Note: the PDK is modified. The flow below ran on ASAP7 with modified .lib files, in which the cells' delays, pin capacitances and power were randomly rescaled. The results are therefore not those of the original ASAP7. The other PDK files (.lef, .gds, wire RC) are unchanged.

[config.mk]
export PLATFORM = asap7
export DESIGN_NAME = mul_div_unit_flat
export DESIGN_NICKNAME = d
export VERILOG_FILES = /design/src/rtl/mul_div_if.sv /design/src/rtl/mul_div_unit.sv /design/src/flat_wrapper.sv
export SDC_FILE = /design/constraint.sdc
export NUM_CORES = 1
export LEC_CHECK = 0
export BUFFER_PORTS_ARGS = -buffer_cell BUFx4_ASAP7_75t_R
export CORE_MARGIN = 0.75
export CORE_UTILIZATION = 58
export CORNER = TC
export CTS_BUF_LIST = BUFx8_ASAP7_75t_R
export DETAILED_ROUTE_END_ITERATION = 12
export PLACE_DENSITY = 0.89
export RECOVER_POWER = 50
export SYNTH_ARGS = -nofsm -noshare
export SYNTH_HDL_FRONTEND = slang
export SYNTH_SLANG_ARGS = --single-unit
export TC_NLDM_LIB_FILES = /design/modified/asap7sc7p5t_AO_RVT_TT_nldm_211120.lib /design/modified/asap7sc7p5t_INVBUF_RVT_TT_nldm_220122.lib /design/modified/asap7sc7p5t_OA_RVT_TT_nldm_211120.lib /design/modified/asap7sc7p5t_SIMPLE_RVT_TT_nldm_211120.lib /design/modified/asap7sc7p5t_SEQ_RVT_TT_nldm_220123.lib
export TNS_END_PERCENT = 100
[constraint.sdc]
# times in ps, capacitances in fF
create_clock -name clk -period 1250 [get_ports clk]
set_clock_uncertainty 20 [all_clocks]
set_input_delay 125 -clock clk [delete_from_list [all_inputs] [get_ports clk]]
set_output_delay 125 -clock clk [all_outputs]
set_load 1 [all_outputs]
[src/rtl/mul_div_if.sv]
// mul_div_if: command/result bundle between the control unit and the multiply/divide unit.
interface mul_div_if #(
    parameter int unsigned WIDTH = 32
) ();

    logic             start;
    logic [1:0]       op;
    logic [WIDTH-1:0] operandA;
    logic [WIDTH-1:0] operandB;
    logic             hiWrite;
    logic             loWrite;
    logic [WIDTH-1:0] writeData;
    logic             busy;
    logic             done;
    logic             divByZero;
    logic [WIDTH-1:0] hi;
    logic [WIDTH-1:0] lo;

    modport master (
        output start, op, operandA, operandB, hiWrite, loWrite, writeData,
        input  busy, done, divByZero, hi, lo
    );

    modport slave (
        input  start, op, operandA, operandB, hiWrite, loWrite, writeData,
        output busy, done, divByZero, hi, lo
    );

endinterface

[src/rtl/mul_div_unit.sv]
// mul_div_unit: iterative MULT/MULTU/DIV/DIVU engine with HI/LO result registers.
// Signed operations run on magnitudes; the sign is restored when the result is committed.
module mul_div_unit #(
    parameter int unsigned WIDTH = 32
) (
    input  logic     clk,
    input  logic     reset,
    mul_div_if.slave bus
);

    localparam int unsigned CntW = $clog2(WIDTH + 1);

    typedef enum logic [1:0] {StIdle, StRun, StDone} state_e;

    state_e             r_state;
    logic               r_is_div;
    logic [WIDTH-1:0]   r_opnd;    // mult: |multiplicand|, div: |divisor|
    logic [2*WIDTH-1:0] r_acc;     // mult: {partial, multiplier}, div: {remainder, dividend/quotient}
    logic [CntW-1:0]    r_cnt;
    logic               r_neg_lo;  // negate product / quotient at commit
    logic               r_neg_hi;  // negate remainder at commit
    logic               r_busy;
    logic               r_done;
    logic               r_div0;
    logic [WIDTH-1:0]   r_hi;
    logic [WIDTH-1:0]   r_lo;

    logic               w_accept;
    logic               w_last;
    logic               w_a_neg;
    logic               w_b_neg;
    logic               w_ge;
    logic [WIDTH-1:0]   w_abs_a;
    logic [WIDTH-1:0]   w_abs_b;
    logic [WIDTH-1:0]   w_sub;
    logic [WIDTH-1:0]   w_quot;
    logic [WIDTH-1:0]   w_rem;
    logic [WIDTH:0]     w_mul_sum;
    logic [WIDTH:0]     w_rem_sh;
    logic [2*WIDTH-1:0] w_mul_next;
    logic [2*WIDTH-1:0] w_div_next;
    logic [2*WIDTH-1:0] w_prod;

    // Operand conditioning, one step of each algorithm, and sign-corrected results
    always_comb begin
        w_accept   = bus.start && (r_state == StIdle) && !r_busy;
        w_last     = (r_cnt == CntW'(WIDTH - 1));
        w_a_neg    = !bus.op[0] && bus.operandA[WIDTH-1];
        w_b_neg    = !bus.op[0] && bus.operandB[WIDTH-1];
        w_abs_a    = w_a_neg ? -bus.operandA : bus.operandA;
        w_abs_b    = w_b_neg ? -bus.operandB : bus.operandB;
        // Shift-add: add multiplicand when the multiplier LSB is set, then shift right
        w_mul_sum  = {1'b0, r_acc[2*WIDTH-1:WIDTH]}
                   + (r_acc[0] ? {1'b0, r_opnd} : {(WIDTH + 1){1'b0}});
        w_mul_next = {w_mul_sum, r_acc[WIDTH-1:1]};
        // Restoring divide: shift next dividend bit into the remainder, subtract if it fits
        w_rem_sh   = r_acc[2*WIDTH-1:WIDTH-1];
        w_ge       = (w_rem_sh >= {1'b0, r_opnd});
        w_sub      = w_rem_sh[WIDTH-1:0] - r_opnd;
        w_div_next = {(w_ge ? w_sub : w_rem_sh[WIDTH-1:0]), r_acc[WIDTH-2:0], w_ge};
        w_prod     = r_neg_lo ? -r_acc : r_acc;
        // A zero divisor leaves the dividend in the remainder; the quotient is forced to all ones
        w_quot     = (r_opnd == {WIDTH{1'b0}}) ? {WIDTH{1'b1}}
                   : (r_neg_lo ? -r_acc[WIDTH-1:0] : r_acc[WIDTH-1:0]);
        w_rem      = r_neg_hi ? -r_acc[2*WIDTH-1:WIDTH] : r_acc[2*WIDTH-1:WIDTH];
    end

    // Control FSM, iteration datapath and HI/LO registers
    always_ff @(posedge clk) begin
        if (reset) begin
            r_state  <= StIdle;
            r_is_div <= 1'b0;
            r_opnd   <= '0;
            r_acc    <= '0;
            r_cnt    <= '0;
            r_neg_lo <= 1'b0;
            r_neg_hi <= 1'b0;
            r_busy   <= 1'b0;
            r_done   <= 1'b0;
            r_div0   <= 1'b0;
            r_hi     <= '0;
            r_lo     <= '0;
        end else begin
            r_busy <= (r_state != StIdle);
            r_done <= 1'b0;
            if (!r_busy) begin
                if (bus.hiWrite) r_hi <= bus.writeData;
                if (bus.loWrite) r_lo <= bus.writeData;
            end
            case (r_state)
                StIdle: begin
                    if (w_accept) begin
                        r_state  <= StRun;
                        r_is_div <= bus.op[1];
                        r_cnt    <= '0;
                        r_div0   <= 1'b0;
                        r_neg_lo <= w_a_neg ^ w_b_neg;
                        r_neg_hi <= w_a_neg;
                        if (bus.op[1]) begin
                            r_opnd <= w_abs_b;
                            r_acc  <= {{WIDTH{1'b0}}, w_abs_a};
                        end else begin
                            r_opnd <= w_abs_a;
                            r_acc  <= {{WIDTH{1'b0}}, w_abs_b};
                        end
                    end
                end
                StRun: begin
                    r_acc <= r_is_div ? w_div_next : w_mul_next;
                    r_cnt <= r_cnt + CntW'(1);
                    if (w_last) r_state <= StDone;
                end
                StDone: begin
                    r_state <= StIdle;
                    r_done  <= 1'b1;
                    if (r_is_div) begin
                        r_hi   <= w_rem;
                        r_lo   <= w_quot;
                        r_div0 <= (r_opnd == {WIDTH{1'b0}});
                    end else begin
                        r_hi <= w_prod[2*WIDTH-1:WIDTH];
                        r_lo <= w_prod[WIDTH-1:0];
                    end
                end
                default: r_state <= StIdle;
            endcase
        end
    end

    assign bus.busy      = r_busy;
    assign bus.done      = r_done;
    assign bus.divByZero = r_div0;
    assign bus.hi        = r_hi;
    assign bus.lo        = r_lo;

endmodule

[src/flat_wrapper.sv]
// flat-port wrapper written by rule: the top's interface ports become plain ports
module mul_div_unit_flat 
#(
    parameter int unsigned WIDTH = 32
)
  (clk, reset, bus_start, bus_op, bus_operandA, bus_operandB, bus_hiWrite, bus_loWrite, bus_writeData, bus_busy, bus_done, bus_divByZero, bus_hi, bus_lo);
  mul_div_if #(.WIDTH(WIDTH)) bus_i ();
  input  logic clk;
  input  logic reset;
  input wire logic [$bits(bus_i.start)-1:0] bus_start;
  input wire logic [$bits(bus_i.op)-1:0] bus_op;
  input wire logic [$bits(bus_i.operandA)-1:0] bus_operandA;
  input wire logic [$bits(bus_i.operandB)-1:0] bus_operandB;
  input wire logic [$bits(bus_i.hiWrite)-1:0] bus_hiWrite;
  input wire logic [$bits(bus_i.loWrite)-1:0] bus_loWrite;
  input wire logic [$bits(bus_i.writeData)-1:0] bus_writeData;
  output wire logic [$bits(bus_i.busy)-1:0] bus_busy;
  output wire logic [$bits(bus_i.done)-1:0] bus_done;
  output wire logic [$bits(bus_i.divByZero)-1:0] bus_divByZero;
  output wire logic [$bits(bus_i.hi)-1:0] bus_hi;
  output wire logic [$bits(bus_i.lo)-1:0] bus_lo;
  assign bus_i.start = bus_start;
  assign bus_i.op = bus_op;
  assign bus_i.operandA = bus_operandA;
  assign bus_i.operandB = bus_operandB;
  assign bus_i.hiWrite = bus_hiWrite;
  assign bus_i.loWrite = bus_loWrite;
  assign bus_i.writeData = bus_writeData;
  assign bus_busy = bus_i.busy;
  assign bus_done = bus_i.done;
  assign bus_divByZero = bus_i.divByZero;
  assign bus_hi = bus_i.hi;
  assign bus_lo = bus_i.lo;
  mul_div_unit #(.WIDTH(WIDTH)) u_core (.clk(clk), .reset(reset), .bus(bus_i));
endmodule
[asap7_excerpts/config.mk]
# From asap7/config.mk (excerpt)
# The design's config.mk overrides what is set with ?=.
export DONT_USE_CELLS          = *x1p*_ASAP7* *xp*_ASAP7*
export DONT_USE_CELLS          += SDF* ICG*
export MIN_ROUTING_LAYER       ?= M2
export MIN_CLK_ROUTING_LAYER   ?= M4
export MAX_ROUTING_LAYER       ?= M7
[asap7_excerpts/tech.lef]
# From asap7/lef/asap7_tech_1x_201209.lef (excerpt)
LAYER M2
  TYPE ROUTING ;
  DIRECTION HORIZONTAL ;
  WIDTH 0.018 ;
  PITCH 0.045 0.036 ;
END M2
LAYER M3
  TYPE ROUTING ;
  DIRECTION VERTICAL ;
  PITCH 0.036 ;
  WIDTH 0.018 ;
END M3
LAYER M4
  TYPE ROUTING ;
  DIRECTION HORIZONTAL ;
  PITCH 0.048 ;
  WIDTH 0.024 ;
END M4
LAYER M5
  TYPE ROUTING ;
  DIRECTION VERTICAL ;
  PITCH 0.048 ;
  WIDTH 0.024 ;
END M5
LAYER M6
  TYPE ROUTING ;
  DIRECTION HORIZONTAL ;
  PITCH 0.064 ;
  WIDTH 0.032 ;
END M6
LAYER M7
  TYPE ROUTING ;
  DIRECTION VERTICAL ;
  PITCH 0.064 ;
  WIDTH 0.032 ;
  TYPE ROUTING ;
  DIRECTION VERTICAL ;
END M7
# From asap7/lef/asap7sc7p5t_28_R_1x_220121a.lef (excerpt)
SITE asap7sc7p5t
  CLASS CORE ;
  SIZE 0.054 BY 0.270 ;
END asap7sc7p5t
[asap7_excerpts/setRC.tcl]
# From asap7/setRC.tcl (excerpt)
# kohm/um and fF/um, for estimates until the routed wires are extracted.
set_layer_rc -layer M2 -resistance 4.62311E-02 -capacitance 1.84542E-01
set_layer_rc -layer M3 -resistance 3.63251E-02 -capacitance 1.53955E-01
set_layer_rc -layer M4 -resistance 2.03083E-02 -capacitance 1.89434E-01
set_layer_rc -layer M5 -resistance 1.93005E-02 -capacitance 1.71593E-01
set_layer_rc -layer M6 -resistance 1.18619E-02 -capacitance 1.76146E-01
set_layer_rc -layer M7 -resistance 1.25311E-02 -capacitance 1.47030E-01
set_wire_rc -signal -resistance 3.23151E-02 -capacitance 1.73323E-01
set_wire_rc -clock -resistance 5.13971E-02 -capacitance 1.44549E-01
[asap7_excerpts/modified/cells.lib]
/* modified .lib: these are not the original PDK's values */
/* An excerpt, not the whole library; the values are the modified ones that the flow read. It holds,
   for a selection of cell families, the type with the most total area after synthesis of run 1.
   Some cells of the worst setup path after layout of run 1 are included. Delay tables are given for
   some arcs of that path, cut to the rows and columns near its slews and loads. Of an arc's
   conditions, only those that set its delay on the path are kept. Further tables are examples, with
   their first few index points only. All files have the units and conditions of the first. Other
   cells, attributes and tables are omitted. */
/* /design/modified/asap7sc7p5t_AO_RVT_TT_nldm_211120.lib (modified) */
library (asap7sc7p5t_AO_RVT_TT_nldm_211120) {
  delay_model : table_lookup;
  capacitive_load_unit (1,ff);
  leakage_power_unit : "1pW";
  time_unit : "1ps";
  voltage_unit : "1V";
  nom_voltage : 0.7;
  lu_table_template (delay_template_7x7_x1) {
    variable_1 : input_net_transition;
    variable_2 : total_output_net_capacitance;
  }
  cell (AO21x1_ASAP7_75t_R) {
    area : 0.08748;
    leakage_power () {
      value : 97.0664;
    }
    pin (Y) {
      direction : output;
      function : "(A1 * A2) + (B)";
    }
    pin (A1) {
      direction : input;
      capacitance : 0.639429;
    }
    pin (A2) {
      direction : input;
      capacitance : 0.655523;
    }
    pin (B) {
      direction : input;
      capacitance : 0.656348;
    }
  }
  cell (AO221x1_ASAP7_75t_R) {
    area : 0.1458;
    pin (Y) {
      direction : output;
      function : "(A1 * A2) + (B1 * B2) + (C)";
      timing () {
        related_pin : "B1";
        timing_sense : positive_unate;
        timing_type : combinational;
        when : "(A1 * !A2 * B2 * !C)";
        cell_fall (delay_template_7x7_x1) {
          index_1 ("160, 320");
          index_2 ("0.72, 1.44");
          values ( \
            "75.0578, 80.451", \
            "94.7951, 100.836" \
          );
        }
      }
    }
    pin (A1) {
      direction : input;
      capacitance : 0.542696;
    }
    pin (A2) {
      direction : input;
      capacitance : 0.503247;
    }
    pin (B1) {
      direction : input;
      capacitance : 0.595511;
    }
    pin (B2) {
      direction : input;
      capacitance : 0.557697;
    }
    pin (C) {
      direction : input;
      capacitance : 0.553907;
    }
  }
}
/* /design/modified/asap7sc7p5t_INVBUF_RVT_TT_nldm_220122.lib (modified) */
library (asap7sc7p5t_INVBUF_RVT_TT_nldm_211120) {
  lu_table_template (delay_template_7x7_x1) {
    variable_1 : input_net_transition;
    variable_2 : total_output_net_capacitance;
  }
  cell (BUFx2_ASAP7_75t_R) {
    area : 0.0729;
    leakage_power () {
      value : 124.148;
    }
    pin (Y) {
      direction : output;
      function : "A";
      timing () {
        related_pin : "A";
        timing_sense : positive_unate;
        timing_type : combinational;
        cell_rise (delay_template_7x7_x1) {
          index_1 ("5, 10");
          index_2 ("1.44, 2.88, 5.76");
          values ( \
            "18.5102, 22.1343, 28.6648", \
            "20.4533, 24.0012, 30.6514" \
          );
        }
      }
    }
    pin (A) {
      direction : input;
      capacitance : 0.518251;
    }
  }
  cell (INVx1_ASAP7_75t_R) {
    area : 0.04374;
    leakage_power () {
      value : 40.927;
    }
    pin (Y) {
      direction : output;
      function : "!A";
      timing () {
        related_pin : "A";
        timing_sense : negative_unate;
        timing_type : combinational;
        cell_rise (delay_template_7x7_x1) {
          index_1 ("160, 320");
          index_2 ("23.04, 46.08");
          values ( \
            "287.993, 455.811", \
            "392.807, 571.966" \
          );
        }
      }
    }
    pin (A) {
      direction : input;
      capacitance : 0.818305;
    }
  }
}
/* /design/modified/asap7sc7p5t_OA_RVT_TT_nldm_211120.lib (modified) */
library (asap7sc7p5t_OA_RVT_TT_nldm_211120) {
  lu_table_template (delay_template_7x7_x1) {
    variable_1 : input_net_transition;
    variable_2 : total_output_net_capacitance;
  }
  power_lut_template (power_template_7x7_x1) {
    variable_1 : input_transition_time;
    variable_2 : total_output_net_capacitance;
  }
  cell (OA211x2_ASAP7_75t_R) {
    area : 0.11664;
    leakage_power () {
      value : 177.46;
    }
    pin (Y) {
      direction : output;
      function : "(A1 * B * C) + (A2 * B * C)";
      internal_power () {
        related_pin : "C";
        when : "(!A1 * A2 * B)";
        rise_power (power_template_7x7_x1) {
          index_1 ("5, 10, 20");
          index_2 ("1.44, 2.88");
          values ( \
            "0.248133, 0.256284", \
            "0.245534, 0.253868", \
            "0.243683, 0.251378" \
          );
        }
      }
    }
    pin (A1) {
      direction : input;
      capacitance : 0.654043;
    }
    pin (A2) {
      direction : input;
      capacitance : 0.692657;
    }
    pin (B) {
      direction : input;
      capacitance : 0.527708;
    }
    pin (C) {
      direction : input;
      capacitance : 0.541968;
    }
  }
  cell (OA21x2_ASAP7_75t_R) {
    area : 0.10206;
    pin (Y) {
      direction : output;
      function : "(A1 * B) + (A2 * B)";
      timing () {
        related_pin : "B";
        timing_sense : positive_unate;
        timing_type : combinational;
        when : "(A1 * !A2)";
        cell_fall (delay_template_7x7_x1) {
          index_1 ("20, 40");
          index_2 ("1.44, 2.88");
          values ( \
            "37.0305, 41.9854", \
            "47.1349, 52.2782" \
          );
        }
      }
    }
    pin (A1) {
      direction : input;
      capacitance : 0.743277;
    }
    pin (A2) {
      direction : input;
      capacitance : 0.783754;
    }
    pin (B) {
      direction : input;
      capacitance : 0.767356;
    }
  }
}
/* /design/modified/asap7sc7p5t_SIMPLE_RVT_TT_nldm_211120.lib (modified) */
library (asap7sc7p5t_SIMPLE_RVT_TT_nldm_211120) {
  lu_table_template (delay_template_7x7_x1) {
    variable_1 : input_net_transition;
    variable_2 : total_output_net_capacitance;
  }
  power_lut_template (power_template_7x7_x1) {
    variable_1 : input_transition_time;
    variable_2 : total_output_net_capacitance;
  }
  cell (AND2x2_ASAP7_75t_R) {
    area : 0.08748;
    leakage_power () {
      value : 146.79;
    }
    pin (Y) {
      direction : output;
      function : "(A * B)";
    }
    pin (A) {
      direction : input;
      capacitance : 0.483326;
    }
    pin (B) {
      direction : input;
      capacitance : 0.526322;
    }
  }
  cell (AND5x1_ASAP7_75t_R) {
    area : 0.11664;
    pin (Y) {
      direction : output;
      function : "(A * B * C * D * E)";
      timing () {
        related_pin : "D";
        timing_sense : positive_unate;
        timing_type : combinational;
        cell_rise (delay_template_7x7_x1) {
          index_1 ("20, 40");
          index_2 ("5.76, 11.52");
          values ( \
            "88.8902, 122.083", \
            "93.2292, 126.418" \
          );
        }
      }
    }
    pin (A) {
      direction : input;
      capacitance : 0.515454;
    }
    pin (B) {
      direction : input;
      capacitance : 0.467662;
    }
    pin (C) {
      direction : input;
      capacitance : 0.466734;
    }
    pin (D) {
      direction : input;
      capacitance : 0.468173;
    }
    pin (E) {
      direction : input;
      capacitance : 0.505024;
    }
  }
  cell (MAJx2_ASAP7_75t_R) {
    area : 0.13122;
    leakage_power () {
      value : 228.104;
    }
    pin (Y) {
      direction : output;
      function : "(A * B) + (A * C) + (B * C)";
      timing () {
        related_pin : "A";
        timing_sense : positive_unate;
        timing_type : combinational;
        cell_rise (delay_template_7x7_x1) {
          index_1 ("5, 10, 20");
          index_2 ("1.44, 2.88, 5.76");
          values ( \
            "30.9652, 36.4599, 45.7895", \
            "33.0731, 38.5568, 47.8859", \
            "37.6952, 43.1575, 52.4855" \
          );
        }
      }
    }
    pin (A) {
      direction : input;
      capacitance : 0.699213;
    }
    pin (B) {
      direction : input;
      capacitance : 1.31942;
    }
    pin (C) {
      direction : input;
      capacitance : 1.12204;
    }
  }
  cell (NAND2x1_ASAP7_75t_R) {
    area : 0.08748;
    leakage_power () {
      value : 52.9166;
    }
    pin (Y) {
      direction : output;
      function : "(!A) + (!B)";
      timing () {
        related_pin : "A";
        timing_sense : negative_unate;
        timing_type : combinational;
        cell_rise (delay_template_7x7_x1) {
          index_1 ("5, 10, 20");
          index_2 ("0.72, 1.44, 2.88");
          values ( \
            "21.2731, 27.3497, 39.2017", \
            "24.7896, 31.0657, 42.8782", \
            "32.2889, 38.4467, 50.4056" \
          );
        }
      }
    }
    pin (A) {
      direction : input;
      capacitance : 1.27734;
    }
    pin (B) {
      direction : input;
      capacitance : 1.27753;
    }
  }
  cell (NOR2x1_ASAP7_75t_R) {
    area : 0.08748;
    leakage_power () {
      value : 55.8027;
    }
    pin (Y) {
      direction : output;
      function : "(!A * !B)";
      timing () {
        related_pin : "B";
        timing_sense : negative_unate;
        timing_type : combinational;
        cell_fall (delay_template_7x7_x1) {
          index_1 ("80, 160, 320");
          index_2 ("11.52, 23.04, 46.08");
          values ( \
            "77.3855, 118.819, 201.138", \
            "104.449, 150.92, 233.255", \
            "141.09, 204.978, 298.372" \
          );
        }
      }
    }
    pin (A) {
      direction : input;
      capacitance : 1.08147;
    }
    pin (B) {
      direction : input;
      capacitance : 1.09855;
    }
  }
  cell (OR3x1_ASAP7_75t_R) {
    area : 0.08748;
    leakage_power () {
      value : 66.187;
    }
    pin (Y) {
      direction : output;
      function : "(A) + (B) + (C)";
      timing () {
        related_pin : "A";
        timing_sense : positive_unate;
        timing_type : combinational;
        cell_rise (delay_template_7x7_x1) {
          index_1 ("5, 10");
          index_2 ("0.72, 1.44");
          values ( \
            "16.2317, 19.9653", \
            "18.2761, 22.0026" \
          );
        }
      }
    }
    pin (A) {
      direction : input;
      capacitance : 0.656575;
    }
    pin (B) {
      direction : input;
      capacitance : 0.613899;
    }
    pin (C) {
      direction : input;
      capacitance : 0.614216;
    }
  }
  cell (XNOR2x2_ASAP7_75t_R) {
    area : 0.16038;
    leakage_power () {
      value : 127.73;
    }
    pin (Y) {
      direction : output;
      function : "(A * B) + (!A * !B)";
      timing () {
        related_pin : "A";
        timing_sense : positive_unate;
        timing_type : combinational;
        when : "B";
        cell_rise (delay_template_7x7_x1) {
          index_1 ("5, 10, 20");
          index_2 ("1.44, 2.88");
          values ( \
            "45.582, 53.2746", \
            "47.9853, 55.6769", \
            "52.6648, 60.331" \
          );
        }
      }
      internal_power () {
        related_pin : "B";
        when : "!A";
        rise_power (power_template_7x7_x1) {
          index_1 ("5, 10, 20");
          index_2 ("1.44, 2.88");
          values ( \
            "0.631701, 0.641812", \
            "0.626594, 0.636286", \
            "0.619074, 0.628765" \
          );
        }
      }
    }
    pin (A) {
      direction : input;
      capacitance : 1.07965;
    }
    pin (B) {
      direction : input;
      capacitance : 1.04379;
    }
  }
}
/* /design/modified/asap7sc7p5t_SEQ_RVT_TT_nldm_220123.lib (modified) */
library (asap7sc7p5t_SEQ_RVT_TT_nldm_220123) {
  lu_table_template (delay_template_7x7) {
    variable_1 : input_net_transition;
    variable_2 : total_output_net_capacitance;
  }
  power_lut_template (passive_power_template_7x1) {
    variable_1 : input_transition_time;
  }
  cell (DFFHQNx1_ASAP7_75t_R) {
    area : 0.2916;
    leakage_power () {
      value : 192.979;
    }
    pin (QN) {
      direction : output;
      function : "IQN";
    }
    pin (CLK) {
      direction : input;
      capacitance : 0.588673;
      internal_power () {
        when : "(!D * !QN)";
        fall_power (passive_power_template_7x1) {
          index_1 ("5, 10");
          values ( \
            "0.614006, 0.610333" \
          );
        }
      }
    }
    pin (D) {
      direction : input;
      capacitance : 0.692939;
    }
    ff (IQN,IQNN) {
      clocked_on : "CLK";
      next_state : "!D";
    }
  }
  cell (DFFHQNx3_ASAP7_75t_R) {
    area : 0.32076;
    pin (QN) {
      direction : output;
      function : "IQN";
      timing () {
        related_pin : "CLK";
        timing_sense : non_unate;
        timing_type : rising_edge;
        cell_fall (delay_template_7x7) {
          index_1 ("20, 40, 80");
          index_2 ("23.04, 46.08");
          values ( \
            "218.136, 274.184", \
            "229.118, 285.169", \
            "244.269, 300.235" \
          );
        }
      }
    }
    pin (CLK) {
      direction : input;
      capacitance : 0.589325;
    }
    pin (D) {
      direction : input;
      capacitance : 0.692763;
    }
    ff (IQN,IQNN) {
      clocked_on : "CLK";
      next_state : "!D";
    }
  }
}
The following results are with the modified .lib, not the original.
Cells and area after synthesis of run 1, for the excerpt's cell types
- instances and area (cell type ; count ; total area (um2)):
    DFFHQNx1 ; 174 ; 50.738
    XNOR2x2 ; 211 ; 33.840
    OA211x2 ; 149 ; 17.379
    AO21x1 ; 182 ; 15.921
    BUFx2 ; 190 ; 13.851
    NAND2x1 ; 152 ; 13.297
    OA21x2 ; 120 ; 12.247
    AND2x2 ; 135 ; 11.810
    NOR2x1 ; 128 ; 11.197
    INVx1 ; 205 ; 8.967
    OR3x1 ; 81 ; 7.086
    AO221x1 ; 44 ; 6.415
    MAJx2 ; 31 ; 4.068
    AND5x1 ; 19 ; 2.216
    types not in the excerpt (31) ; 462 ; 56.745
    all cells ; 2283 ; 265.779

Worst setup path after layout of run 1, arc by arc
Loads are pin plus wire capacitance. Wire resistance can move a delay away from a plain table lookup.
- kind: flip-flop to flip-flop
- clock arrival at the launching flip-flop: 75.3 ps
- arc by arc (cell type ; arc ; edges ; wire delay to the input (ps) ; input slew (ps) ; output load (fF) ; arc delay (ps) ; arrival at the output (ps)):
    DFFHQNx3 ; CLK -> QN ; rise -> fall ; 0.0 ; 24.4 ; 24.95 ; 221.3 ; 296.6
    INVx1 ; A -> Y ; fall -> rise ; 3.3 ; 169.0 ; 23.53 ; 292.7 ; 592.6
    AND4x1 ; C -> Y ; rise -> rise ; 2.2 ; 441.3 ; 1.00 ; 97.4 ; 692.2
    AND3x1 ; C -> Y ; rise -> rise ; 0.1 ; 34.0 ; 0.97 ; 41.4 ; 733.8
    AND5x1 ; D -> Y ; rise -> rise ; 0.1 ; 21.5 ; 5.41 ; 86.4 ; 820.4
    NOR2x1 ; B -> Y ; rise -> fall ; 1.7 ; 85.3 ; 23.42 ; 119.7 ; 941.8
    AO221x1 ; B1 -> Y ; fall -> fall ; 3.4 ; 201.3 ; 1.09 ; 82.9 ; 1028.1
    OA21x2 ; B -> Y ; fall -> fall ; 0.2 ; 25.1 ; 1.33 ; 39.2 ; 1067.4
    NOR2x1 ; B -> Y ; fall -> rise ; 0.2 ; 26.3 ; 1.09 ; 17.0 ; 1084.6
- arrival time: 1084.7 ps
- required time: 1276.4 ps
- slack: 191.7 ps

The following results are with the modified .lib, not the original.
==> flow_results.xml, run 1 <==
<?xml version="1.0" encoding="UTF-8"?>
<metrics>
  <group name="layout">
    <metric name="layout.filler_cells" unit="">2083</metric>
    <metric name="final_cells" unit="">2491</metric>
    <metric name="post_route_cells_drive_above_1_share" unit="%">44.66</metric>
    <metric name="final_cell_area" unit="um2">282.8</metric>
    <metric name="areaGrowthSynthToFinish" unit="%">6.391</metric>
    <metric name="nets" unit="">2426</metric>
    <metric name="diodes" unit="">0</metric>
  </group>
  <group name="run_status">
    <metric name="failed_checks" unit="">slew limit</metric>
    <metric name="outcome" unit="">complete, but fails checks</metric>
  </group>
  <group name="sta">
    <metric name="setup_viol" unit="">0</metric>
    <metric name="setup_ws" unit="ps">191.7</metric>
    <metric name="drv_slew" unit="">23</metric>
    <metric name="final_period_minus_worst_setup_slack" unit="ps">1058</metric>
    <metric name="finalCritPeriodShare" unit="%">84.66</metric>
    <metric name="setup_total_negative_slack" unit="ps">0</metric>
    <metric name="fmax" unit="GHz">0.9449</metric>
    <metric name="tightestPinTransition" unit="ps">442.3</metric>
    <metric name="maxSlewHeadroom" unit="%">-38.22</metric>
    <metric name="grt_setup_unrepaired" unit="">false</metric>
    <metric name="worst_hold_slack" unit="ps">75.97</metric>
    <metric name="hold_viol" unit="">0</metric>
  </group>
  <group name="floorplanning">
    <metric name="die_y" unit="um">22.91</metric>
    <metric name="die_x" unit="um">22.91</metric>
    <metric name="rows" unit="">79</metric>
    <metric name="initial_core_utilization" unit="%">58.27</metric>
    <metric name="die_area" unit="um2">524.7</metric>
    <metric name="core-area" unit="um2">456.1</metric>
    <metric name="top_level_ports" unit="">170</metric>
  </group>
  <group name="route">
    <metric name="detail_route.wl_per_cell" unit="um">2.859</metric>
    <metric name="m3RoutedLength" unit="um">3434</metric>
    <metric name="detail_route.iter0.violations" unit="">914</metric>
    <metric name="finalWirelength" unit="um">7121</metric>
    <metric name="vias_after_detailed_routing" unit="">22310</metric>
    <metric name="drt_first_pass_iters" unit="">5</metric>
    <metric name="routed-wl-m4" unit="um">1247</metric>
    <metric name="detail_route.drc_violations" unit="">0</metric>
    <metric name="detail_route_antenna_nets" unit="">0</metric>
    <metric name="routed_via_density" unit="">8.956</metric>
    <metric name="routedLengthm2" unit="um">2217</metric>
  </group>
  <group name="critical_path">
    <metric name="critical_path_peak_fanout" unit="">30</metric>
    <metric name="crit_path_end_kind" unit="">register</metric>
    <metric name="worstSetupStartpointType" unit="">register</metric>
    <metric name="critPathRequiredTime" unit="ps">1276</metric>
    <metric name="cp.arrival" unit="ps">1085</metric>
    <metric name="r2r.worst_path.cells" unit="">8</metric>
    <metric name="critical_path_class" unit="">register to register</metric>
  </group>
  <group name="power_and_ir_drop">
    <metric name="power.switching" unit="uW">251.0</metric>
    <metric name="sw_frac_of_total" unit="%">33.30</metric>
    <metric name="power_density" unit="nW/um2">2665</metric>
    <metric name="power_frac_seq" unit="%">28.7</metric>
    <metric name="vdd_ir_drop_max" unit="mV">1.805</metric>
    <metric name="internal_power" unit="uW">502.4</metric>
    <metric name="pwr-share-comb" unit="%">46.7</metric>
    <metric name="cellLeakagePower" unit="nW">222.7</metric>
    <metric name="clkPwrFrac" unit="%">24.6</metric>
  </group>
  <group name="global_route">
    <metric name="first_global_vias" unit="">19320</metric>
    <metric name="grt_first_pass_wirelength" unit="um">10540</metric>
    <metric name="maximum_number_of_pins_on_one_net_before_global_route_repair" unit="">62</metric>
    <metric name="grt_busiest_layer" unit="">M2</metric>
    <metric name="globalRoutem4Util" unit="%">4.949</metric>
    <metric name="groute.usage.overall" unit="%">15.70</metric>
    <metric name="use_m3" unit="%">31.97</metric>
    <metric name="grt_remaining_overflow" unit="">0</metric>
    <metric name="global_route.usage.m2" unit="%">35.70</metric>
  </group>
  <group name="cts">
    <metric name="clock_insertion_delay_at_the_later_pin_of_the_skew_report" unit="ps">78</metric>
    <metric name="clock_sink_count" unit="">174</metric>
    <metric name="tritoncts" unit="">built</metric>
    <metric name="clockBufferDepth" unit="">2</metric>
    <metric name="clk_transition_reported_paths" unit="ps">28</metric>
    <metric name="ctsRootBufferMaster" unit="">BUFx8_ASAP7_75t_R</metric>
    <metric name="cts_buffers" unit="">17</metric>
    <metric name="postCtsResizedCells" unit="">0</metric>
    <metric name="cts.hold.buffers_added" unit="">0</metric>
    <metric name="clock_tree.htree_level_count" unit="">4</metric>
    <metric name="cts_setup_buffers" unit="">0</metric>
  </group>
  <group name="placement">
    <metric name="dp.final_hpwl" unit="um">5583</metric>
    <metric name="placed_inst_area" unit="um2">277.6</metric>
    <metric name="post-place-cells" unit="">2460</metric>
    <metric name="gpl.final_weighted_congestion" unit="">0.6635</metric>
    <metric name="dp_slack" unit="ps">263.2</metric>
    <metric name="place.port_buffers" unit="">169</metric>
  </group>
  <group name="yosys">
    <metric name="synth_ff_type" unit="">DFFHQNx1_ASAP7_75t_R</metric>
    <metric name="synth_cells" unit="">2283</metric>
    <metric name="synth_warnings" unit="">1</metric>
    <metric name="synthArstFlopShare" unit="%">0</metric>
    <metric name="synth_seq_cells" unit="">174</metric>
    <metric name="mappedNetlistArea" unit="um2">265.8</metric>
    <metric name="post_synth.cell_area_avg" unit="um2">0.1164</metric>
    <metric name="yosys.cell_types.count" unit="">45</metric>
    <metric name="synth_fp_nets" unit="">2388</metric>
    <metric name="post_synthesis_sequential_area_ratio" unit="%">19.09</metric>
  </group>
  <group name="hold_path">
    <metric name="hold_path_class" unit="">input port to register</metric>
    <metric name="worst_hold_path.num_cells" unit="">3</metric>
  </group>
  <group name="flow_run">
    <metric name="maxCapViolations" unit="">0</metric>
  </group>
</metrics>
state kept, by name, summed over array words and instances (netlist names):
name                  cells
u_core.r_neg_lo           1
u_core.bus.divByZero      1
u_core.r_neg_hi           1
u_core.r_acc             64
u_core.bus.busy           1
u_core.r_cnt              6
u_core.r_is_div           1
u_core.r_state            2
u_core.r_opnd            32
u_core.bus.done           1
u_core.bus.lo            32
u_core.bus.hi            32
kinds of logic (layout without fill, tap and decap cells):
family	count (synthesis)	after routing	synth area share (%)
xor gates and xnor gates	263	263	15.88
DFF	174	174	19.09
and+or+nand+nor	702	702	23.82
AOI/OAI and AO/OA	696	696	30.31
buffers and inverters	415	465	9.211
adders and majority gates	33	33	1.684
cell usage after synthesis (all sizes together) (28+ instances only):
library cell  instances  area (um2)
OAI21                28       3.266
AOI21                28       3.266
OA21                120       12.25
INV                 210       9.258
AO221                44       6.415
OA211               149       17.38
XOR2                 50       8.019
BUF                 205       15.22
MAJ                  31       4.068
AO32                 41       4.782
NOR2                128       11.20
AOI211               32       5.599
DFFHQN              174       50.74
OR3                  81       7.086
AND3                 89       7.786
XNOR2               213       34.19
AO21                182       15.92
OR2                  44       3.937
NAND2               153       13.44
AND2                136       11.96
final timing paths:
check                                      from                             to  slack, ps
setup / recovery   u_core.r_is_div$_SDFFE_PP0P_  u_core.bus.lo[3]$_SDFFE_PP0P_        192
hold / removal                 bus_writeData[8]  u_core.bus.hi[8]$_SDFFE_PP0P_         76
setup reg to reg   u_core.r_is_div$_SDFFE_PP0P_  u_core.bus.lo[3]$_SDFFE_PP0P_        192
hold reg to reg   u_core.r_opnd[3]$_SDFFE_PP0P_  u_core.r_opnd[3]$_SDFFE_PP0P_         96
through the flow:
step	util (%)	power (mW)
2_1_floorplan	-	0.5183
3_3_place_gp	60.85	0.5659
3_5_place_dp	60.85	0.5693
4_1_cts	62.04	0.7467
5_1_grt	61.99	0.7649
6_report	61.99	0.7536
final cells by class:
cell class | count | area (um2) | area share (%)
Clock inverter | 14 | 2.464 | 0.8714
Tap cell | 158 | 4.607 | 1.629
Multi-Input combinational cell | 1694 | 190.6 | 67.40
Sequential cell | 174 | 50.84 | 17.98
Timing Repair Buffer | 224 | 21.99 | 7.776
Clock buffer | 17 | 2.974 | 1.052
Inverter | 210 | 9.317 | 3.295
power groups by stage:
stage / Combinational, mW / Sequential [mW] / Clock, mW
2_1_floorplan: 0.310 / 0.208 / 0
3_3_place_gp: 0.343 / 0.222 / 0
3_5_place_dp: 0.346 / 0.223 / 0
4_1_cts: 0.347 / 0.216 / 0.184
5_1_grt: 0.359 / 0.217 / 0.189
6_report: 0.352 / 0.217 / 0.185
placed cells by master (no fill, tap or decap), types with 9 or more instances in the layout:
| cell type | n |
|---|---|
| INVx2_ASAP7_75t_R | 9 |
| AO22x1_ASAP7_75t_R | 20 |
| NAND2x1_ASAP7_75t_R | 152 |
| BUFx8_ASAP7_75t_R | 17 |
| OR4x1_ASAP7_75t_R | 15 |
| AND2x2_ASAP7_75t_R | 135 |
| AOI211x1_ASAP7_75t_R | 32 |
| OR3x1_ASAP7_75t_R | 81 |
| AO222x2_ASAP7_75t_R | 14 |
| OR2x2_ASAP7_75t_R | 43 |
| AO32x1_ASAP7_75t_R | 41 |
| MAJx2_ASAP7_75t_R | 31 |
| OA211x2_ASAP7_75t_R | 149 |
| BUFx3_ASAP7_75t_R | 47 |
| AND5x1_ASAP7_75t_R | 19 |
| AND4x1_ASAP7_75t_R | 26 |
| OAI22x1_ASAP7_75t_R | 12 |
| XNOR2x2_ASAP7_75t_R | 211 |
| DFFHQNx1_ASAP7_75t_R | 170 |
| AO221x1_ASAP7_75t_R | 44 |
| INVx1_ASAP7_75t_R | 202 |
| NOR2x1_ASAP7_75t_R | 128 |
| AND3x1_ASAP7_75t_R | 89 |
| AO21x1_ASAP7_75t_R | 181 |
| AOI21x1_ASAP7_75t_R | 28 |
| OAI21x1_ASAP7_75t_R | 28 |
| BUFx4_ASAP7_75t_R | 168 |
| XOR2x2_ASAP7_75t_R | 50 |
| OA21x2_ASAP7_75t_R | 120 |
metal layers:
metal	up-vias	share of wire, %
M6	0	0.028
M1	8029	-
M5	2	3.1
M7	-	0
M2	11680	31
M3	2356	48
M4	239	18
critical path, stage by stage (launching register included):
cell and delay, ps:
DFFHQNx3_ASAP7_75t_R 221, INVx1_ASAP7_75t_R 293, AND4x1_ASAP7_75t_R 97, AND3x1_ASAP7_75t_R 41
AND5x1_ASAP7_75t_R 86, NOR2x1_ASAP7_75t_R 120, AO221x1_ASAP7_75t_R 83, OA21x2_ASAP7_75t_R 39
NOR2x1_ASAP7_75t_R 17
Power figures use the tool's default switching activity.
==> run 2: changes to the inputs <==
--- a/config.mk
+++ b/config.mk
@@ -7,11 +7,11 @@
 export LEC_CHECK = 0
 export BUFFER_PORTS_ARGS = -buffer_cell BUFx4_ASAP7_75t_R
 export CORE_MARGIN = 0.75
-export CORE_UTILIZATION = 58
+export CORE_UTILIZATION = 56
 export CORNER = TC
 export CTS_BUF_LIST = BUFx8_ASAP7_75t_R
 export DETAILED_ROUTE_END_ITERATION = 12
-export PLACE_DENSITY = 0.89
+export PLACE_DENSITY = 0.9
 export RECOVER_POWER = 50
 export SYNTH_ARGS = -nofsm -noshare
 export SYNTH_HDL_FRONTEND = slang
==> constraint.sdc (replaced) <==
# times in ps, capacitances in fF
create_clock -name clk -period 880 [get_ports clk]
set_clock_uncertainty 20 [all_clocks]
set_input_delay 88 -clock clk [delete_from_list [all_inputs] [get_ports clk]]
set_output_delay 88 -clock clk [all_outputs]
set_load 1 [all_outputs]
The following results are with the modified .lib, not the original.
==> flow_results.xml, run 2 (synthesis results as in run 1) <==
<?xml version="1.0" encoding="UTF-8"?>
<metrics>
  <group name="layout">
    <metric name="areaGrowthSynthToFinish" unit="%">9.798</metric>
    <metric name="post_route_cells_drive_above_1_share" unit="%">46.63</metric>
    <metric name="mostFrequentLayoutCells" unit="">XNOR2x2_ASAP7_75t_R, INVx1_ASAP7_75t_R, AO21x1_ASAP7_75t_R, DFFHQNx1_ASAP7_75t_R, BUFx4_ASAP7_75t_R</metric>
    <metric name="layout.cells.most_common" unit="">XNOR2x2_ASAP7_75t_R</metric>
    <metric name="nets" unit="">2507</metric>
    <metric name="final_cells" unit="">2575</metric>
    <metric name="finish.utilization" unit="%">62.08</metric>
    <metric name="registers.top_by_ff_count" unit="">u_core.r_acc</metric>
    <metric name="layout.filler_cells" unit="">2102</metric>
    <metric name="largest_register_ff_count" unit="">64</metric>
    <metric name="diodes" unit="">0</metric>
  </group>
  <group name="route">
    <metric name="drt_first_pass_iters" unit="">5</metric>
    <metric name="detail_route.wl_per_cell" unit="um">2.878</metric>
    <metric name="detail_route.drc_violations" unit="">0</metric>
    <metric name="detail_route.iter0.violations" unit="">793</metric>
    <metric name="detail_route_antenna_nets" unit="">0</metric>
    <metric name="finalWirelength" unit="um">7412</metric>
    <metric name="routed_via_density" unit="">8.981</metric>
    <metric name="routedLengthm2" unit="um">2173</metric>
    <metric name="m3RoutedLength" unit="um">3512</metric>
    <metric name="vias_after_detailed_routing" unit="">23130</metric>
    <metric name="routed-wl-m4" unit="um">1469</metric>
  </group>
  <group name="sta">
    <metric name="grt_setup_unrepaired" unit="">false</metric>
    <metric name="setup_viol" unit="">0</metric>
    <metric name="tightestPinTransition" unit="ps">259.1</metric>
    <metric name="drv_slew" unit="">0</metric>
    <metric name="worst_hold_slack" unit="ps">37.79</metric>
    <metric name="finalCritPeriodShare" unit="%">98.08</metric>
    <metric name="setup_ws" unit="ps">16.94</metric>
    <metric name="hold_viol" unit="">0</metric>
    <metric name="fmax" unit="GHz">1.159</metric>
    <metric name="final_period_minus_worst_setup_slack" unit="ps">863.1</metric>
    <metric name="maxSlewHeadroom" unit="%">19.02</metric>
  </group>
  <group name="cts">
    <metric name="clock_tree.htree_level_count" unit="">4</metric>
    <metric name="cts_buffers" unit="">17</metric>
    <metric name="clockBufferDepth" unit="">2</metric>
    <metric name="ctsRootBufferMaster" unit="">BUFx8_ASAP7_75t_R</metric>
    <metric name="tritoncts" unit="">built</metric>
    <metric name="clk_transition_reported_paths" unit="ps">29</metric>
    <metric name="clock_sink_count" unit="">174</metric>
    <metric name="cts.hold.buffers_added" unit="">0</metric>
    <metric name="clock_insertion_delay_at_the_later_pin_of_the_skew_report" unit="ps">79</metric>
  </group>
  <group name="critical_path">
    <metric name="critPathRequiredTime" unit="ps">928</metric>
    <metric name="critical_path_peak_fanout" unit="">3</metric>
    <metric name="r2r.worst_path.cells" unit="">13</metric>
    <metric name="critical_path_class" unit="">register to register</metric>
    <metric name="r2r-start" unit="">u_core.r_acc[0]$_SDFFE_PP0P_</metric>
    <metric name="path_cells" unit="">OR3x1, FAx1, BUFx3, AO21x1, AO221x1, AO32x1, AOI211x1, OR4x1, OA211x2, OAI22x1, XOR2x2, AO32x1, AO21x1</metric>
    <metric name="worstSetupStartpointType" unit="">register</metric>
    <metric name="cpPeakStageDelay" unit="ps">155</metric>
    <metric name="cp.arrival" unit="ps">911</metric>
    <metric name="timing.critical_path.slowest_stage_cell" unit="">DFFHQNx3_ASAP7_75t_R</metric>
    <metric name="crit_path_end_kind" unit="">register</metric>
    <metric name="reg2reg_to" unit="">u_core.r_acc[57]$_SDFFE_PP0P_</metric>
    <metric name="regToRegSetupSlack" unit="ps">17</metric>
  </group>
  <group name="power_and_ir_drop">
    <metric name="pwr-share-comb" unit="%">48.4</metric>
    <metric name="clkPwrFrac" unit="%">25.7</metric>
    <metric name="sw_frac_of_total" unit="%">33.90</metric>
    <metric name="power_frac_seq" unit="%">25.9</metric>
    <metric name="power_density" unit="nW/um2">3845</metric>
    <metric name="internal_power" unit="uW">741.5</metric>
    <metric name="power.switching" unit="uW">380.4</metric>
    <metric name="vdd_ir_drop_max" unit="mV">3.528</metric>
    <metric name="cellLeakagePower" unit="nW">236.4</metric>
    <metric name="design_power_total" unit="mW">1.122</metric>
  </group>
  <group name="hold_path">
    <metric name="worst_hold_path.num_cells" unit="">3</metric>
    <metric name="hold_end" unit="">u_core.bus.hi[8]$_SDFFE_PP0P_</metric>
    <metric name="worstHoldStart" unit="">bus_writeData[8]</metric>
    <metric name="hold_path_class" unit="">input port to register</metric>
  </group>
  <group name="placement">
    <metric name="gpl.final_weighted_congestion" unit="">0.6430</metric>
    <metric name="post-place-cells" unit="">2539</metric>
    <metric name="dp.final_hpwl" unit="um">5728</metric>
    <metric name="place.port_buffers" unit="">169</metric>
    <metric name="dp_slack" unit="ps">31.08</metric>
  </group>
  <group name="floorplanning">
    <metric name="initial_core_utilization" unit="%">56.54</metric>
    <metric name="die_x" unit="um">23.29</metric>
    <metric name="die_area" unit="um2">542.2</metric>
    <metric name="core-area" unit="um2">470.1</metric>
    <metric name="die_y" unit="um">23.29</metric>
    <metric name="rows" unit="">80</metric>
    <metric name="top_level_ports" unit="">170</metric>
  </group>
  <group name="global_route">
    <metric name="grt_first_pass_wirelength" unit="um">10960</metric>
    <metric name="grt_remaining_overflow" unit="">0</metric>
    <metric name="groute.usage.overall" unit="%">15.99</metric>
    <metric name="maximum_number_of_pins_on_one_net_before_global_route_repair" unit="">75</metric>
    <metric name="first_global_vias" unit="">20070</metric>
  </group>
  <group name="flow_run">
    <metric name="maxCapViolations" unit="">0</metric>
  </group>
  <group name="run_status">
    <metric name="outcome" unit="">finished clean</metric>
  </group>
</metrics>
[run 2: timing repair]
action | 4_1_cts | 5_1_grt
endpoints found under the setup margin | 0 | 7
resized for setup | 0 | 3
setup buffers | 0 | 3
[run 2: worst max-delay path by stage]
stage	cells past startpoint	endpoint	start	slack (ps)
after floorplan	18	u_core.r_acc[57]$_SDFFE_PP0P_	u_core.r_acc[0]$_SDFFE_PP0P_	-12
after global placement	14	u_core.r_acc[62]$_SDFFE_PP0P_	u_core.r_acc[0]$_SDFFE_PP0P_	39
after detailed placement	14	u_core.r_acc[57]$_SDFFE_PP0P_	u_core.r_acc[0]$_SDFFE_PP0P_	31
after CTS	14	u_core.r_acc[57]$_SDFFE_PP0P_	u_core.r_acc[0]$_SDFFE_PP0P_	18
after global routing	14	u_core.r_acc[60]$_SDFFE_PP0P_	u_core.r_opnd[1]$_SDFFE_PP0P_	0.8
final	13	u_core.r_acc[57]$_SDFFE_PP0P_	u_core.r_acc[0]$_SDFFE_PP0P_	17
[run 2: final cells by class]
| type | count | area, um2 | area share (%) |
|---|---|---|---|
| inverters | 210 | 9.375 | 3.213 |
| clock inverters | 15 | 3.732 | 1.279 |
| multi-input cells | 1694 | 190.6 | 65.31 |
| flip-flops and latches | 174 | 50.84 | 17.42 |
| well taps | 160 | 4.666 | 1.599 |
| clock buffers | 17 | 2.974 | 1.019 |
| repair buffers | 305 | 29.66 | 10.16 |
[run 2: power groups by stage]
| stage | registers, mW | logic [mW] | clock network (mW) |
|---|---|---|---|
| final | 0.291 | 0.543 | 0.288 |
| after global routing | 0.291 | 0.553 | 0.293 |
| after CTS | 0.290 | 0.534 | 0.286 |
| after detailed placement | 0.301 | 0.532 | 0 |
| after global placement | 0.300 | 0.527 | 0 |
| after floorplan | 0.295 | 0.446 | 0 |
[run 2: critical path, delay by kind of cell (launching register included)]
family	cells	cell delay (ps)
AO/OA/AOI/OAI	8	381
XOR/XNOR	1	70
adder cells (fa/ha/maj)	1	61
buffers and inverters	1	38
flip-flops	1	155
AND/OR/NAND/NOR	2	125
[run 2: metrics by stage]
stage,instance area [um2],setup TNS [ps]
6_report,291.8,0
3_5_place_dp,284.7,0
2_1_floorplan,266.6,-14.76
5_1_grt,291.8,0
4_1_cts,291.4,0
3_3_place_gp,284.7,0
[run 2: metal layers]
layer  global-route usage, %  share of wire (%)  up-vias
M1                         -                  -     8191
M2                     35.73                 29    12120
M3                     31.63                 47     2513
M4                     7.296                 20      277
M5                     3.449                3.1       29
M6                    0.1504               0.36        0
M7                         0                  0        -
==> run 3: changes to the inputs <==
--- a/config.mk
+++ b/config.mk
@@ -11,8 +11,9 @@
 export CORNER = TC
 export CTS_BUF_LIST = BUFx8_ASAP7_75t_R
 export DETAILED_ROUTE_END_ITERATION = 12
-export PLACE_DENSITY = 0.9
+export PLACE_DENSITY = 0.8
 export RECOVER_POWER = 50
+export REMOVE_ABC_BUFFERS = 1
 export SYNTH_ARGS = -nofsm -noshare
 export SYNTH_HDL_FRONTEND = slang
 export SYNTH_SLANG_ARGS = --single-unit
The following results are with the modified .lib, not the original.
==> flow_results.xml, run 3 (synthesis results as in run 1) <==
<?xml version="1.0" encoding="UTF-8"?>
<metrics>
  <group name="floorplanning">
    <metric name="top_level_ports" unit="">170</metric>
    <metric name="initial_core_utilization" unit="%">56.54</metric>
    <metric name="die_x" unit="um">23.29</metric>
    <metric name="rows" unit="">80</metric>
    <metric name="core-area" unit="um2">470.1</metric>
    <metric name="die_y" unit="um">23.29</metric>
    <metric name="die_area" unit="um2">542.2</metric>
  </group>
  <group name="sta">
    <metric name="maxSlewHeadroom" unit="%">12.82</metric>
    <metric name="final_period_minus_worst_setup_slack" unit="ps">868.2</metric>
    <metric name="fmax" unit="GHz">1.152</metric>
    <metric name="tightestPinTransition" unit="ps">279.0</metric>
    <metric name="finalCritPeriodShare" unit="%">98.66</metric>
    <metric name="grt_setup_unrepaired" unit="">false</metric>
    <metric name="setup_viol" unit="">0</metric>
    <metric name="worst_hold_slack" unit="ps">39.53</metric>
    <metric name="hold_viol" unit="">0</metric>
    <metric name="setup_ws" unit="ps">11.82</metric>
    <metric name="drv_slew" unit="">0</metric>
  </group>
  <group name="cts">
    <metric name="tritoncts" unit="">built</metric>
    <metric name="clock_tree.htree_level_count" unit="">4</metric>
    <metric name="clockBufferDepth" unit="">2</metric>
    <metric name="cts_setup_buffers" unit="">0</metric>
    <metric name="clock_sink_count" unit="">174</metric>
    <metric name="cts_buffers" unit="">17</metric>
    <metric name="clock_insertion_delay_at_the_later_pin_of_the_skew_report" unit="ps">77</metric>
    <metric name="clk_transition_reported_paths" unit="ps">26</metric>
    <metric name="cts.hold.buffers_added" unit="">0</metric>
    <metric name="ctsRootBufferMaster" unit="">BUFx8_ASAP7_75t_R</metric>
    <metric name="postCtsResizedCells" unit="">0</metric>
  </group>
  <group name="layout">
    <metric name="areaGrowthSynthToFinish" unit="%">9.649</metric>
    <metric name="post_route_cells_drive_above_1_share" unit="%">46.94</metric>
    <metric name="layout.cells.most_common" unit="">XNOR2x2_ASAP7_75t_R</metric>
    <metric name="registers.top_by_ff_count" unit="">u_core.r_acc</metric>
    <metric name="nets" unit="">2524</metric>
    <metric name="final_cell_area" unit="um2">291.4</metric>
    <metric name="final_cells" unit="">2591</metric>
    <metric name="diodes" unit="">0</metric>
    <metric name="mostFrequentLayoutCells" unit="">XNOR2x2_ASAP7_75t_R, INVx1_ASAP7_75t_R, AO21x1_ASAP7_75t_R, DFFHQNx1_ASAP7_75t_R, BUFx4_ASAP7_75t_R</metric>
    <metric name="largest_register_ff_count" unit="">64</metric>
  </group>
  <group name="route">
    <metric name="detail_route_antenna_nets" unit="">0</metric>
    <metric name="routed-wl-m4" unit="um">1191</metric>
    <metric name="m3RoutedLength" unit="um">3666</metric>
    <metric name="dr.max_layer_used" unit="">M6</metric>
    <metric name="drt_first_pass_iters" unit="">7</metric>
    <metric name="detail_route.wl_per_cell" unit="um">2.897</metric>
    <metric name="detail_route.iter0.violations" unit="">597</metric>
    <metric name="vias_after_detailed_routing" unit="">22800</metric>
    <metric name="detail_route.drc_violations" unit="">0</metric>
    <metric name="routedLengthm2" unit="um">2384</metric>
    <metric name="finalWirelength" unit="um">7505</metric>
    <metric name="routed_via_density" unit="">8.799</metric>
  </group>
  <group name="placement">
    <metric name="post-place-cells" unit="">2560</metric>
    <metric name="placed_inst_area" unit="um2">286.5</metric>
    <metric name="dp.final_hpwl" unit="um">5764</metric>
    <metric name="dp_slack" unit="ps">34.20</metric>
    <metric name="place.port_buffers" unit="">169</metric>
    <metric name="gpl.final_weighted_congestion" unit="">0.6741</metric>
  </group>
  <group name="power_and_ir_drop">
    <metric name="design_power_total" unit="mW">1.098</metric>
    <metric name="cellLeakagePower" unit="nW">238.6</metric>
    <metric name="vdd_ir_drop_max" unit="mV">2.667</metric>
    <metric name="power_density" unit="nW/um2">3767</metric>
  </group>
  <group name="global_route">
    <metric name="grt_remaining_overflow" unit="">0</metric>
    <metric name="first_global_vias" unit="">20050</metric>
    <metric name="groute.usage.overall" unit="%">16.41</metric>
    <metric name="maximum_number_of_pins_on_one_net_before_global_route_repair" unit="">75</metric>
    <metric name="grt_first_pass_wirelength" unit="um">11090</metric>
  </group>
  <group name="critical_path">
    <metric name="crit_path_end_kind" unit="">register</metric>
    <metric name="critical_path_peak_fanout" unit="">39</metric>
    <metric name="timing.critical_path.mode_cell" unit="">AO32x1_ASAP7_75t_R</metric>
    <metric name="cpPeakStageDelay" unit="ps">139</metric>
    <metric name="worstSetupStartpointType" unit="">register</metric>
    <metric name="cp.arrival" unit="ps">916</metric>
    <metric name="critical_path_class" unit="">register to register</metric>
    <metric name="path_cells" unit="">BUFx3, BUFx6f, INVx2, BUFx3, AO32x1, AO221x1, AO32x1, AOI211x1, OR4x1, OA211x2, OAI22x1, XOR2x2, AO32x1, AO21x1</metric>
    <metric name="critPathRequiredTime" unit="ps">927</metric>
    <metric name="timing.critical_path.slowest_stage_cell" unit="">DFFHQNx3_ASAP7_75t_R</metric>
  </group>
  <group name="flow_run">
    <metric name="maxCapViolations" unit="">0</metric>
  </group>
  <group name="hold_path">
    <metric name="hold_path_class" unit="">input port to register</metric>
  </group>
  <group name="run_status">
    <metric name="outcome" unit="">finished clean</metric>
  </group>
</metrics>
run 3: cell count changes in the layout (fill, tap and decap cells not counted), moves of 2 or more:
| cell | change |
|---|---|
| CKINVDCx10_ASAP7_75t_R | -2 |
| CKINVDCx8_ASAP7_75t_R | -2 |
| INVx3_ASAP7_75t_R | +3 |
| BUFx6f_ASAP7_75t_R | +2 |
| BUFx3_ASAP7_75t_R | +17 |
run 3: per-layer routing:
layer	GRT usage (%)	up-vias
M7	0	-
M6	0	0
M5	4.076	11
M4	5.155	281
M3	33.48	2121
M2	37.19	12160
M1	-	8225
run 3: layout make-up:
class | instances | area, um2
timing repair buffer | 322 | 30.94
clock inverter | 14 | 2.070
sequential | 174 | 50.84
tap | 160 | 4.666
inverter | 210 | 9.360
clock buffer | 17 | 2.974
multi-input combinational | 1694 | 190.6
fill | 2385 | 178.6
run 3: metrics by stage:
stage,TNS [ps],util [%]
after floorplan,-116394,-
after global placement,0,60.95
after detailed placement,0,60.95
after CTS,0,62.02
after global routing,0,62.00
final,0,62.00
run 3: report_power, final:
part	switching (mW)	leakage [nW]	total, mW	internal [mW]
Combinational	0.223	200	0.540	0.317
Sequential	0.0196	33.1	0.294	0.274
Clock	0.120	5.17	0.264	0.144
Total	0.362	239	1.10	0.736
run 3: final timing paths:
kind         slack [ps]                     startpoint  cells past startpoint                        endpoint
max                  12   u_core.r_acc[0]$_SDFFE_PP0P_                     14   u_core.r_acc[57]$_SDFFE_PP0P_
min                  40              bus_writeData[18]                      3  u_core.bus.hi[18]$_SDFFE_PP0P_
max reg2reg          12   u_core.r_acc[0]$_SDFFE_PP0P_                     14   u_core.r_acc[57]$_SDFFE_PP0P_
min reg2reg          93  u_core.r_opnd[3]$_SDFFE_PP0P_                      1   u_core.r_opnd[3]$_SDFFE_PP0P_
run 3: worst max-delay path: cells and delay by family (launching register included):
kind / cells / cell delay, ps
compound gates: 8 / 365
buf+inv: 4 / 170
flops: 1 / 139
xor+xnor: 1 / 69
simple gates: 1 / 57
